`src/rtl/stream_demux_1ton_pkg.sv`:
```
// Shared types and helpers for the packet-aware 1-to-N stream demultiplexer.
package demux_pkg;

  typedef enum logic [1:0] {
    IDLE  = 2'd0,
    ROUTE = 2'd1,
    DROP  = 2'd2
  } state_e;

  function automatic int unsigned sel_width(input int unsigned n);
    return (n <= 2) ? 1 : $clog2(n);
  endfunction

endpackage

```
`src/rtl/stream_demux_1ton_out_slice.sv`:
```
// One-entry valid/ready register slice for a single demux output channel.
module demux_out_slice #(
  parameter int unsigned DATA_W = 8
) (
  input  logic              clk,
  input  logic              rst_n,
  input  logic              load,
  input  logic [DATA_W-1:0] in_data,
  input  logic              in_last,
  input  logic              out_ready,
  output logic              out_valid,
  output logic [DATA_W-1:0] out_data,
  output logic              out_last
);

  logic              valid_q, valid_d;
  logic [DATA_W-1:0] data_q, data_d;
  logic              last_q, last_d;

  // A load in the same cycle as a drain replaces the entry, so valid stays high.
  always_comb begin
    valid_d = valid_q;
    data_d  = data_q;
    last_d  = last_q;
    if (load) begin
      valid_d = 1'b1;
      data_d  = in_data;
      last_d  = in_last;
    end else if (valid_q && out_ready) begin
      valid_d = 1'b0;
    end
  end

  always_ff @(posedge clk or negedge rst_n) begin
    if (!rst_n) begin
      valid_q <= 1'b0;
      data_q  <= '0;
      last_q  <= 1'b0;
    end else begin
      valid_q <= valid_d;
      data_q  <= data_d;
      last_q  <= last_d;
    end
  end

  assign out_valid = valid_q;
  assign out_data  = data_q;
  assign out_last  = last_q;

endmodule

```
`src/rtl/stream_demux_1ton.sv`:
```
// Packet-aware 1-to-N valid/ready demultiplexer: routes each packet to the
// channel chosen on its first beat, drops packets addressed to absent channels.
module stream_demux_1ton
  import demux_pkg::*;
#(
  parameter int unsigned NUM_OUT = 2,
  parameter int unsigned DATA_W  = 8,
  parameter int unsigned CNT_W   = 16,
  localparam int unsigned SEL_W  = sel_width(NUM_OUT)
) (
  input  logic                      clk,
  input  logic                      rst_n,
  input  logic                      in_valid,
  output logic                      in_ready,
  input  logic [DATA_W-1:0]         in_data,
  input  logic                      in_last,
  input  logic [SEL_W-1:0]          in_sel,
  output logic [NUM_OUT-1:0]        out_valid,
  input  logic [NUM_OUT-1:0]        out_ready,
  output logic [NUM_OUT*DATA_W-1:0] out_data,
  output logic [NUM_OUT-1:0]        out_last,
  output logic                      busy,
  output logic [CNT_W-1:0]          drop_cnt
);

  state_e             state_q, state_d;
  logic [SEL_W-1:0]   sel_q, sel_d;
  logic [CNT_W-1:0]   drop_cnt_q, drop_cnt_d;
  logic               busy_q, busy_d;

  logic [SEL_W-1:0]   tgt;
  logic               tgt_ok;
  logic               tgt_ready;
  logic               accept;
  logic [NUM_OUT-1:0] load;

  // Target decode is done by comparison so an out-of-range in_sel never
  // indexes past the channel vectors.
  always_comb begin
    tgt       = (state_q == ROUTE) ? sel_q : in_sel;
    tgt_ok    = 1'b0;
    tgt_ready = 1'b0;
    for (int unsigned i = 0; i < NUM_OUT; i++) begin
      if (tgt == SEL_W'(i)) begin
        tgt_ok    = 1'b1;
        tgt_ready = !out_valid[i] || out_ready[i];
      end
    end
    in_ready = (state_q == DROP) || !tgt_ok || tgt_ready;
    accept   = in_valid && in_ready;
    load     = '0;
    for (int unsigned i = 0; i < NUM_OUT; i++) begin
      load[i] = accept && (state_q != DROP) && (tgt == SEL_W'(i));
    end
  end

  always_comb begin
    state_d    = state_q;
    sel_d      = sel_q;
    drop_cnt_d = drop_cnt_q;
    unique case (state_q)
      IDLE: begin
        if (accept) begin
          if (tgt_ok) begin
            if (!in_last) begin
              state_d = ROUTE;
              sel_d   = tgt;
            end
          end else begin
            if (drop_cnt_q != '1) drop_cnt_d = drop_cnt_q + 1'b1;
            if (!in_last) state_d = DROP;
          end
        end
      end
      ROUTE, DROP: begin
        if (accept && in_last) state_d = IDLE;
      end
      default: state_d = IDLE;
    endcase
    busy_d = (state_d != IDLE);
  end

  always_ff @(posedge clk or negedge rst_n) begin
    if (!rst_n) begin
      state_q    <= IDLE;
      sel_q      <= '0;
      drop_cnt_q <= '0;
      busy_q     <= 1'b0;
    end else begin
      state_q    <= state_d;
      sel_q      <= sel_d;
      drop_cnt_q <= drop_cnt_d;
      busy_q     <= busy_d;
    end
  end

  assign busy     = busy_q;
  assign drop_cnt = drop_cnt_q;

  for (genvar g = 0; g < NUM_OUT; g++) begin : g_slice
    demux_out_slice #(
      .DATA_W (DATA_W)
    ) u_slice (
      .clk       (clk),
      .rst_n     (rst_n),
      .load      (load[g]),
      .in_data   (in_data),
      .in_last   (in_last),
      .out_ready (out_ready[g]),
      .out_valid (out_valid[g]),
      .out_data  (out_data[g*DATA_W +: DATA_W]),
      .out_last  (out_last[g])
    );
  end

endmodule

```
`config.mk`:
```
export PLATFORM = asap7
export DESIGN_NAME = stream_demux_1ton
export DESIGN_NICKNAME = d
export VERILOG_FILES = /design/src/rtl/stream_demux_1ton_pkg.sv /design/src/rtl/stream_demux_1ton_out_slice.sv /design/src/rtl/stream_demux_1ton.sv
export SDC_FILE = /design/constraint.sdc
export NUM_CORES = 1
export LEC_CHECK = 0
export BUFFER_PORTS_ARGS = -buffer_cell BUFx4_ASAP7_75t_R
export CAP_MARGIN = 20
export CORE_UTILIZATION = 51
export CORNER = TC
export DETAILED_ROUTE_END_ITERATION = 16
export PLACE_DENSITY = 0.85
export SLEW_MARGIN = 15
export SYNTH_ARGS = -nofsm -noshare
export SYNTH_HDL_FRONTEND = slang
export SYNTH_HIERARCHICAL = 1
export SYNTH_MINIMUM_KEEP_SIZE = 0
export SYNTH_SLANG_ARGS = --single-unit
```
`constraint.sdc`:
```
# times in ps, capacitances in fF
create_clock -name clk -period 374 [get_ports clk]
set_input_delay 56.1 -clock clk [delete_from_list [all_inputs] [get_ports clk]]
set_output_delay 56.1 -clock clk [all_outputs]
set_load 10 [all_outputs]
```
After elaboration in Yosys (flattened, before gate mapping)
Cells that the tools add are included.
Widths: inputs -> output; s select.
Word-level totals
  flip-flop bits (word level): 24
  latch bits: 0
  RAM bits: 0
  ROM bits: 0
  input port bits: 15
  output and inout bits: 38
  memories: 0
Cells by class
  add/subtract/negate cells: 0
  $mul: 0
  div/mod/pow operators: 0
  $lt $le $gt $ge: 0
  eq/ne operators: 3
  shifts and indexed selects: 0
  multiplexer cells: 10
  bitwise logic cells: 2
  reductions and logical operators: 18
Operator list (count)
  $logic_and 1x1->1: 7
  $mux 1: 6
  $mux 2: 3
  $reduce_bool 2->1: 3
  $pmux 2 s2: 1
  $logic_or 1x1->1: 3
  $reduce_and 3->1: 1
  $eq 2x1->1 const B: 1
  $eq 2x2->1 const B: 1
  $logic_not 1->1: 2
  $logic_not 2->1: 1
  $ne 2x2->1 const B: 1
  $not 1->1: 2
  $reduce_or 2->1: 1

Depth between registers and ports, before layout
Gate-level depths: netlist (run 1).
  depth after elaboration: 9
  mapped depth: 9
  mapped depth without buffers: 8

By module
The synthesis (run 1) kept the hierarchy.
Modules (own cells, without submodules)
  demux_out_slice: times used 2, cells each 43, area an instance 6.634 sq um, seq. area each 3.791 sq um
  stream_demux_1ton: times used 1, cells each 60, area an instance 6.474 sq um, seq. area each 1.516 sq um

Worst setup path after synthesis (run 1)
OpenSTA, ideal clock, no wires.
  kind: flip-flop to flip-flop
  start point: register g_slice[1].u_slice.valid_q
  end point: register g_slice[0].u_slice.data_q[0]
  data arrival time: 304.3 ps
  required time: 355.3 ps
  path slack: 51.0 ps
  cell stages (with the launch flop): 10
  path buffers: 2
  period minus slack after synthesis: 323.0 ps
  path through: DFFASRHQNx1 INVx1 INVx1 AO211x2 AO21x1 AND3x2 AND4x1 BUFx12f BUFx12f AO21x2
On the way
  cells in the longest elaborated chain, start to end: 7
RTL lines
  start: declaration: RTL line stream_demux_1ton_out_slice.sv:16  | logic valid_q, valid_d;
  start signal: assignment: RTL line stream_demux_1ton_out_slice.sv:40  | valid_q <= valid_d;
  $logic_not 1->1: RTL line stream_demux_1ton.sv:46  | tgt_ready = !out_valid[i] || out_ready[i];
  $logic_or 1x1->1: RTL line stream_demux_1ton.sv:46
  $mux 1: RTL line stream_demux_1ton.sv:44  | if (tgt == SEL_W'(i)) begin
  $logic_or 1x1->1: RTL line stream_demux_1ton.sv:49  | in_ready = (state_q == DROP) || !tgt_ok || tgt_ready;
  $logic_and 1x1->1: RTL line stream_demux_1ton.sv:50  | accept = in_valid && in_ready;
  $logic_and 1x1->1 (2 in series): RTL line stream_demux_1ton.sv:53  | load[i] = accept && (state_q != DROP) && (tgt == SEL_W'(i));
  named net load[0]: RTL line stream_demux_1ton.sv:35  | logic [NUM_OUT-1:0] load;
  end signal: assignment: RTL line stream_demux_1ton_out_slice.sv:41  | data_q <= data_d;
  end: declaration: RTL line stream_demux_1ton_out_slice.sv:17  | logic [DATA_W-1:0] data_q, data_d;
The timed path passes the listed nets, and every way through them passes these cells.
A chain may end at the register's enable or synchronous reset.

Worst setup path in the final report (run 1)
  start point: register state_q[1]
  end point: output port in_ready
On the way
  cells in the longest elaborated chain, start to end: 4
RTL lines
  start: declaration: RTL line stream_demux_1ton.sv:26  | state_e state_q, state_d;
  start signal: assignment: RTL line stream_demux_1ton.sv:90  | state_q <= state_d;
  $eq 2x1->1: RTL line stream_demux_1ton.sv:40  | tgt = (state_q == ROUTE) ? sel_q : in_sel;
  $mux 1: RTL line stream_demux_1ton.sv:40
  $mux 1: RTL line stream_demux_1ton.sv:44
  $logic_or 1x1->1 (*): RTL line stream_demux_1ton.sv:49
  end: declaration: RTL line stream_demux_1ton.sv:14  | output logic in_ready,
Every way passes the cells marked *; elsewhere a longest branch is shown, timed or not.

==> reports/results.ini, run 1 <==
[floorplanning]
core-area_um2=36.6
die-area_um2=67.6
fp.dieH_um=8.22
io_pins=53
rows=22
start_util=0.540
die_w_um=8.22

[logic_synthesis]
yosysWarnings=34
synthTopCellsByArea=DFFASRHQNx1 46%, AO21x2 9.3%, NOR2x1 8.0%, INVx1 6.6%, BUFx2 5.9%
synth_common_cells=30 x INVx1, 24 x DFFASRHQNx1, 18 x AO21x2, 18 x NOR2x1, 16 x BUFx2
syn_inst=146
synth-simple-area-share=0.170
synth-main-ff-cell=DFFASRHQNx1
yosysTopAreaCellShare=0.461
netlist_area_um2=19.7
async_flop_share=1.00
synth_top_area_cell=DFFASRHQNx1
ys_seq_elements=24
syn_avg_cell_area_um2=0.135
synth.most_common_cell=INVx1
synth_adder_area_share=0
synth_xor_area_frac=0
synth-compound-area-share=0.170
yosysUniqueCellTypes=28
synth_comb_area_leader=buffers and inverters
ys_seq_area_frac=0.461

[sta]
relSlewSlack=0.759
worstMarginPinSlew_ps=77.2
timing.final.crit_share=0.970
hold_violations=0
finalCriticalPeriod_ps=363
slew_violations=0
setup_tns_ps=0
setup_viol=0
fmax_mhz=2760
skew_ps=4.12
rsz0062_at_grt=no

[layout]
areaGrowthSynthToFinish_pct=24.9
nets=221
instances_no_fill=249
fillers=203
drive_above_1_share=0.366
antennaDiodeCount=0

[run]
max-cap-violations=0

[setup_path]
critPathMaxFanout=7
cp_top_family=flip-flops
r2r_setup_slack_ps=26
critPathSlowestCell=DFFASRHQNx1
r2r_start=state_q[0]$_DFF_PN0_
crit_path_end_kind=output port
critPathArrivalTime_ps=307
required_ps=318
r2r_cells=8
worstPathCellList=INVx4, OA21x2, OR5x1, AND2x2, BUFx4
start_kind=flip-flop
path_class=flip-flop to output port
r2r_end=g_slice[0].u_slice/out_data[4]$_DFFE_PN0P_
path_buf_inv=2
max_stage_delay_ps=90

[pwr]
vdd_drop_max_mv=7.72
p_switching_mw=0.258
swShare=0.494
p_clk_frac=0.076
p_seq_frac=0.283
power.density_nw_per_um2=21200
comb_power_share=0.641
total_leakage_power_nw=15.8
internal_power_mw=0.265
total_power_mw=0.524

[clock_network]
clk_pin_slew_worst_paths_ps=40
cts_hold_buf=0
htree_num_levels=1
cts_made_buffers=3
cts_tree=built
clockBufferDepth=2
clk_latency_ps=49
clock-root-buffer=BUFx2
cts_sinks=24

[global_routing]
gr-total-overflow=0
grt_pass1_vias=1359
grtUsageTotal=0.0650
use_m2=0.127
grt_max_degree=25
grt_pass1_wl_um=567
top_usage_layer=M3
gr-usage-m3=0.134
grt_util_m4=0.0295

[placement]
place_congestion=0.537
portBuffers=36
dp_hpwl_um=277
place_inst=243

[drt]
drt_iter0_drc=7
ant_nets=0
avgViaCountPerCell=5.35
wire_per_inst_um=1.41
vias=1331
routed_wl_um=350
route.detailed.drc=0
first_pass_iters=3

[status]
run_status=completed

[worst_hold_path]
hp-class=input pin to async pin

power by group through the flow:
stage,combinational (mW),sequential [mW],clock (mW)
floorplan,0.284,0.146,0
global placement,0.329,0.151,0
detailed placement,0.332,0.152,0
CTS,0.333,0.149,0.0404
global route,0.346,0.151,0.0424
finish,0.336,0.148,0.0398
layout by cell type (no fill, tap or decap), drive strengths merged:
master / instances
BUF: 44
INV: 31
DFFASRHQN: 24
TIEHI: 24
AO21: 21
NOR2: 18
TIELO: 16
NAND2: 4
AND3: 4
OR3: 3
AND2: 2
OA211: 2
AND4: 2
OR2: 2
OAI21: 1
AO211: 1
OA21: 1
OR5: 1
AOI21: 1
AND5: 1
AO31: 1
OA31: 1
final cells by class:
| type | count | area (um2) | share of cell area |
|---|---|---|---|
| Clock buffer | 4 | 0.394 | 0.0160 |
| Inverter | 31 | 1.40 | 0.0568 |
| Multi-Input combinational cell | 66 | 6.71 | 0.272 |
| Sequential cell | 24 | 9.10 | 0.369 |
| Tap cell | 44 | 1.28 | 0.0520 |
| Tie cell | 40 | 1.75 | 0.0710 |
| Timing Repair Buffer | 40 | 4.02 | 0.163 |
per-stage QoR:
step | setup WS (ps) | instance area, um2 | utilization | hold WS [ps]
2_1_floorplan | 51.0 | 21.3 | - | 34.9
6_report | 11.3 | 24.7 | 0.674 | 7.33
5_1_grt | 4.35 | 24.7 | 0.674 | 6.19
3_3_place_gp | 50.1 | 24.1 | 0.659 | 68.7
4_1_cts | 4.61 | 24.5 | 0.669 | 8.04
3_5_place_dp | 38.3 | 24.1 | 0.659 | 69.0
cell families after synthesis:
| group | after synthesis |
|---|---|
| AO/OA/AOI/OAI | 29 |
| buffers and inverters | 52 |
| flip-flops | 24 |
| AND/OR/NAND/NOR | 37 |
| other | 4 |
routing by layer:
metal  part of all wire  vias to the layer above  wire, um
M7                    0                        -         0
M6                    0                        0         0
M5                0.069                        0        24
M4                 0.11                       30        37
M3                 0.49                       92       172
M2                 0.33                      699       115
M1                    -                      510         -
state kept, by name (all words and copies together), names as in the netlist:
| name | count |
|---|---|
| g_slice.u_slice/out_valid | 2 |
| state_q | 2 |
| g_slice.u_slice/out_last | 2 |
| sel_q | 1 |
| g_slice.u_slice/out_data | 16 |
| busy | 1 |
worst max path at each step:
stage                                        startpoint                                          to  slack (ps)  cells after the start
6_report                           state_q[1]$_DFF_PN0_                                    in_ready          11                      5
2_1_floorplan  g_slice[1].u_slice/out_valid$_DFFE_PN0P_  g_slice[0].u_slice/out_data[0]$_DFFE_PN0P_          51                      9
4_1_cts                            state_q[0]$_DFF_PN0_                                    in_ready           5                      5
3_5_place_dp                       state_q[0]$_DFF_PN0_     g_slice[0].u_slice/out_last$_DFFE_PN0P_          38                      8
3_3_place_gp                       state_q[0]$_DFF_PN0_     g_slice[0].u_slice/out_last$_DFFE_PN0P_          50                      8
5_1_grt                            state_q[1]$_DFF_PN0_                                    in_ready           4                      5
what timing repair did:
item,CTS,global route
setup buffers,0,2
endpoints found under the setup margin,0,1
resized for setup,0,0
Power figures use the tool's default switching activity.
==> run 2: changes to the inputs <==
CORE_UTILIZATION = 53   (was 51)
CTS_BUF_LIST = BUFx8_ASAP7_75t_R   (was unset)
PLACE_DENSITY = 0.88   (was 0.85)
SETUP_SLACK_MARGIN = 40.0   (was unset)
==> run 2 against run 1 <==
Register-to-register slack better by 24 ps. Setup slack better by 39 ps. Clock power up 31%. Largest cell class unchanged. Wire length down 4.0%. Flip-flop and latch count unchanged. Core utilization up 3.0 points. Sequential share of layout area down 0.96 points. Highest routed layer unchanged. Maximum frequency up 12%. Count of clock-buffer cells in the layout down 1. Worst hold slack better by 9.1 ps. Final area up 2.7%. Clock skew down 1.8 ps.
==> reports/results.ini, run 2 (synthesized netlist as in run 1, its figures left out) <==
[layout]
layout_common_cells=35 x BUFx4, 30 x INVx1, 24 x DFFASRHQNx1, 24 x TIEHIx1
layout_commonest_cell=BUFx4
antennaDiodeCount=0  ; unchanged
multi_input_area_um2=6.71  ; unchanged
drive_above_1_share=0.381  ; +0.0151
areaGrowthSynthToFinish_pct=28.2
seqCellArea_um2=9.10  ; unchanged
fillers=197  ; -3.0%
nets=226  ; +2.3%
fin_util=0.705  ; +0.0303
largest_reg_flops=16  ; unchanged

[setup_path]
critPathArrivalTime_ps=365  ; +58 ps
critPathSlowestCell=DFFASRHQNx1
start_kind=flip-flop
max_stage_delay_ps=56  ; -34 ps
critPathMaxFanout=19  ; +12
cp_top_family=buffers and inverters
required_ps=415  ; +97 ps
worstPathCellList=BUFx3, BUFx3, OAI21x1, AO21x1, AND3x2, AND4x1, BUFx3, NOR2x1, AO21x2
path_common_cell=BUFx3
crit_path_end_kind=flip-flop
path_buf_inv=3  ; +1
path_class=flip-flop to flip-flop

[drt]
drt_iter0_drc=46  ; +39
route.detailed.drc=0  ; unchanged
first_pass_iters=2  ; -1
avgViaCountPerCell=5.08  ; -4.9%
vias=1291  ; -3.0%
routed_wl_um=336  ; -4.0%
wire_per_inst_um=1.32  ; -5.9%
ant_nets=0  ; unchanged

[sta]
finalCriticalPeriod_ps=323  ; -39.4 ps
rsz0062_at_grt=no
timing.final.crit_share=0.865  ; -0.105
worstMarginPinSlew_ps=59.8  ; -17.4 ps
relSlewSlack=0.813  ; +0.0543
setup_viol=0  ; unchanged
skew_ps=2.36  ; -1.76 ps
slew_violations=0  ; unchanged
setup_tns_ps=0  ; unchanged
hold_violations=0  ; unchanged
fmax_mhz=3090  ; +12%

[status]
run_status=completed

[worst_hold_path]
hp-class=input pin to async pin

[pwr]
total_leakage_power_nw=17.1  ; +7.6%
power.density_nw_per_um2=21400  ; +0.56%
vdd_drop_max_mv=6.80  ; -12%

[clock_network]
clk_latency_ps=46  ; -3 ps
clockBufferDepth=2  ; unchanged
clk_pin_slew_worst_paths_ps=17  ; -23 ps
cts_tree=built
clock-root-buffer=BUFx8
cts_sinks=24  ; unchanged
cts_made_buffers=3  ; unchanged
cts_hold_buf=0  ; unchanged
htree_num_levels=1  ; unchanged

[run]
max-cap-violations=0  ; unchanged

[floorplanning]
io_pins=53  ; unchanged
start_util=0.550  ; +0.00965
die-area_um2=65.7  ; -2.9%
fp.dieH_um=8.10  ; -1.4%
die_w_um=8.10  ; -1.4%
core-area_um2=35.9  ; -1.8%
rows=22  ; unchanged

[global_routing]
gr-total-overflow=0  ; unchanged
grtUsageTotal=0.0660  ; +0.000939
grt_max_degree=25  ; unchanged
grt_pass1_wl_um=567  ; unchanged
grt_pass1_vias=1280  ; -5.8%

[placement]
portBuffers=36  ; unchanged
place_congestion=0.477  ; -11%
dp_hpwl_um=265  ; -4.4%

[run 2: cell count changes in the layout (fill, tap and decap cells not counted)]
cell and change:
BUFx2 -3, BUFx4 -1, BUFx8 +2, INVx3 +1, BUFx3 +5, BUFx4f +1
[run 2: layer usage]
| layer | GRT usage | wire length, um | up-vias | part of all wire |
|---|---|---|---|---|
| M1 | - | - | 520 | - |
| M5 | 0.0275 | 21 | 0 | 0.063 |
| M4 | 0.0243 | 30 | 29 | 0.089 |
| M7 | 0 | 0 | - | 0 |
| M6 | 0 | 0 | 0 | 0 |
| M2 | 0.140 | 123 | 661 | 0.37 |
| M3 | 0.133 | 161 | 81 | 0.48 |
[run 2: worst paths after layout]
| path | depth (start not counted) | slack [ps] | endpoint | from |
|---|---|---|---|---|
| setup / recovery | 9 | 51 | g_slice[0].u_slice/out_last$_DFFE_PN0P_ | state_q[0]$_DFF_PN0_ |
| hold / removal | 1 | 16 | g_slice[1].u_slice/out_data[6]$_DFFE_PN0P_ | rst_n |
| setup reg to reg | 9 | 51 | g_slice[0].u_slice/out_last$_DFFE_PN0P_ | state_q[0]$_DFF_PN0_ |
| hold reg to reg | 2 | 76 | g_slice[1].u_slice/out_valid$_DFFE_PN0P_ | g_slice[1].u_slice/out_valid$_DFFE_PN0P_ |
| max in group asynchronous | 1 | 338 | busy$_DFF_PN0_ | rst_n |
| min in group clk | 2 | 39 | g_slice[1].u_slice/out_data[4]$_DFFE_PN0P_ | in_data[4] |
[run 2: through the flow]
stage,setup WS [ps],cell area [um2],power [mW],hold WS [ps],std cells
3_3_place_gp,47.9,24.2,0.482,68.9,244
6_report,50.7,25.3,0.541,16.5,254
3_5_place_dp,41.1,24.2,0.485,68.8,244
4_1_cts,41.0,25.2,0.542,17.8,253
5_1_grt,40.2,25.3,0.555,15.5,254
2_1_floorplan,51.0,21.3,0.430,34.9,182
[run 2: what timing repair did]
action / in CTS / in global routing
gates resized for setup: 0 / 1
setup buffers: 5 / 1
pin swaps: 0 / 1
cloned: 0 / 0
setup endpoints to repair: 3 / 1
[run 2: final cells by class]
class	count	area share
inverters	31	0.0553
clock buffers	3	0.0207
clock inverters	1	0.00288
flip-flops and latches	24	0.359
tie cells	40	0.0691
multi-input cells	66	0.265
repair buffers	45	0.177
well taps	44	0.0507
[run 2: where the power goes]
group | internal (mW) | switching [mW] | leakage, nW | total, mW
registers | 0.123 | 0.0230 | 4.12 | 0.146
logic | 0.129 | 0.213 | 12.1 | 0.342
clock network | 0.0285 | 0.0238 | 0.793 | 0.0523
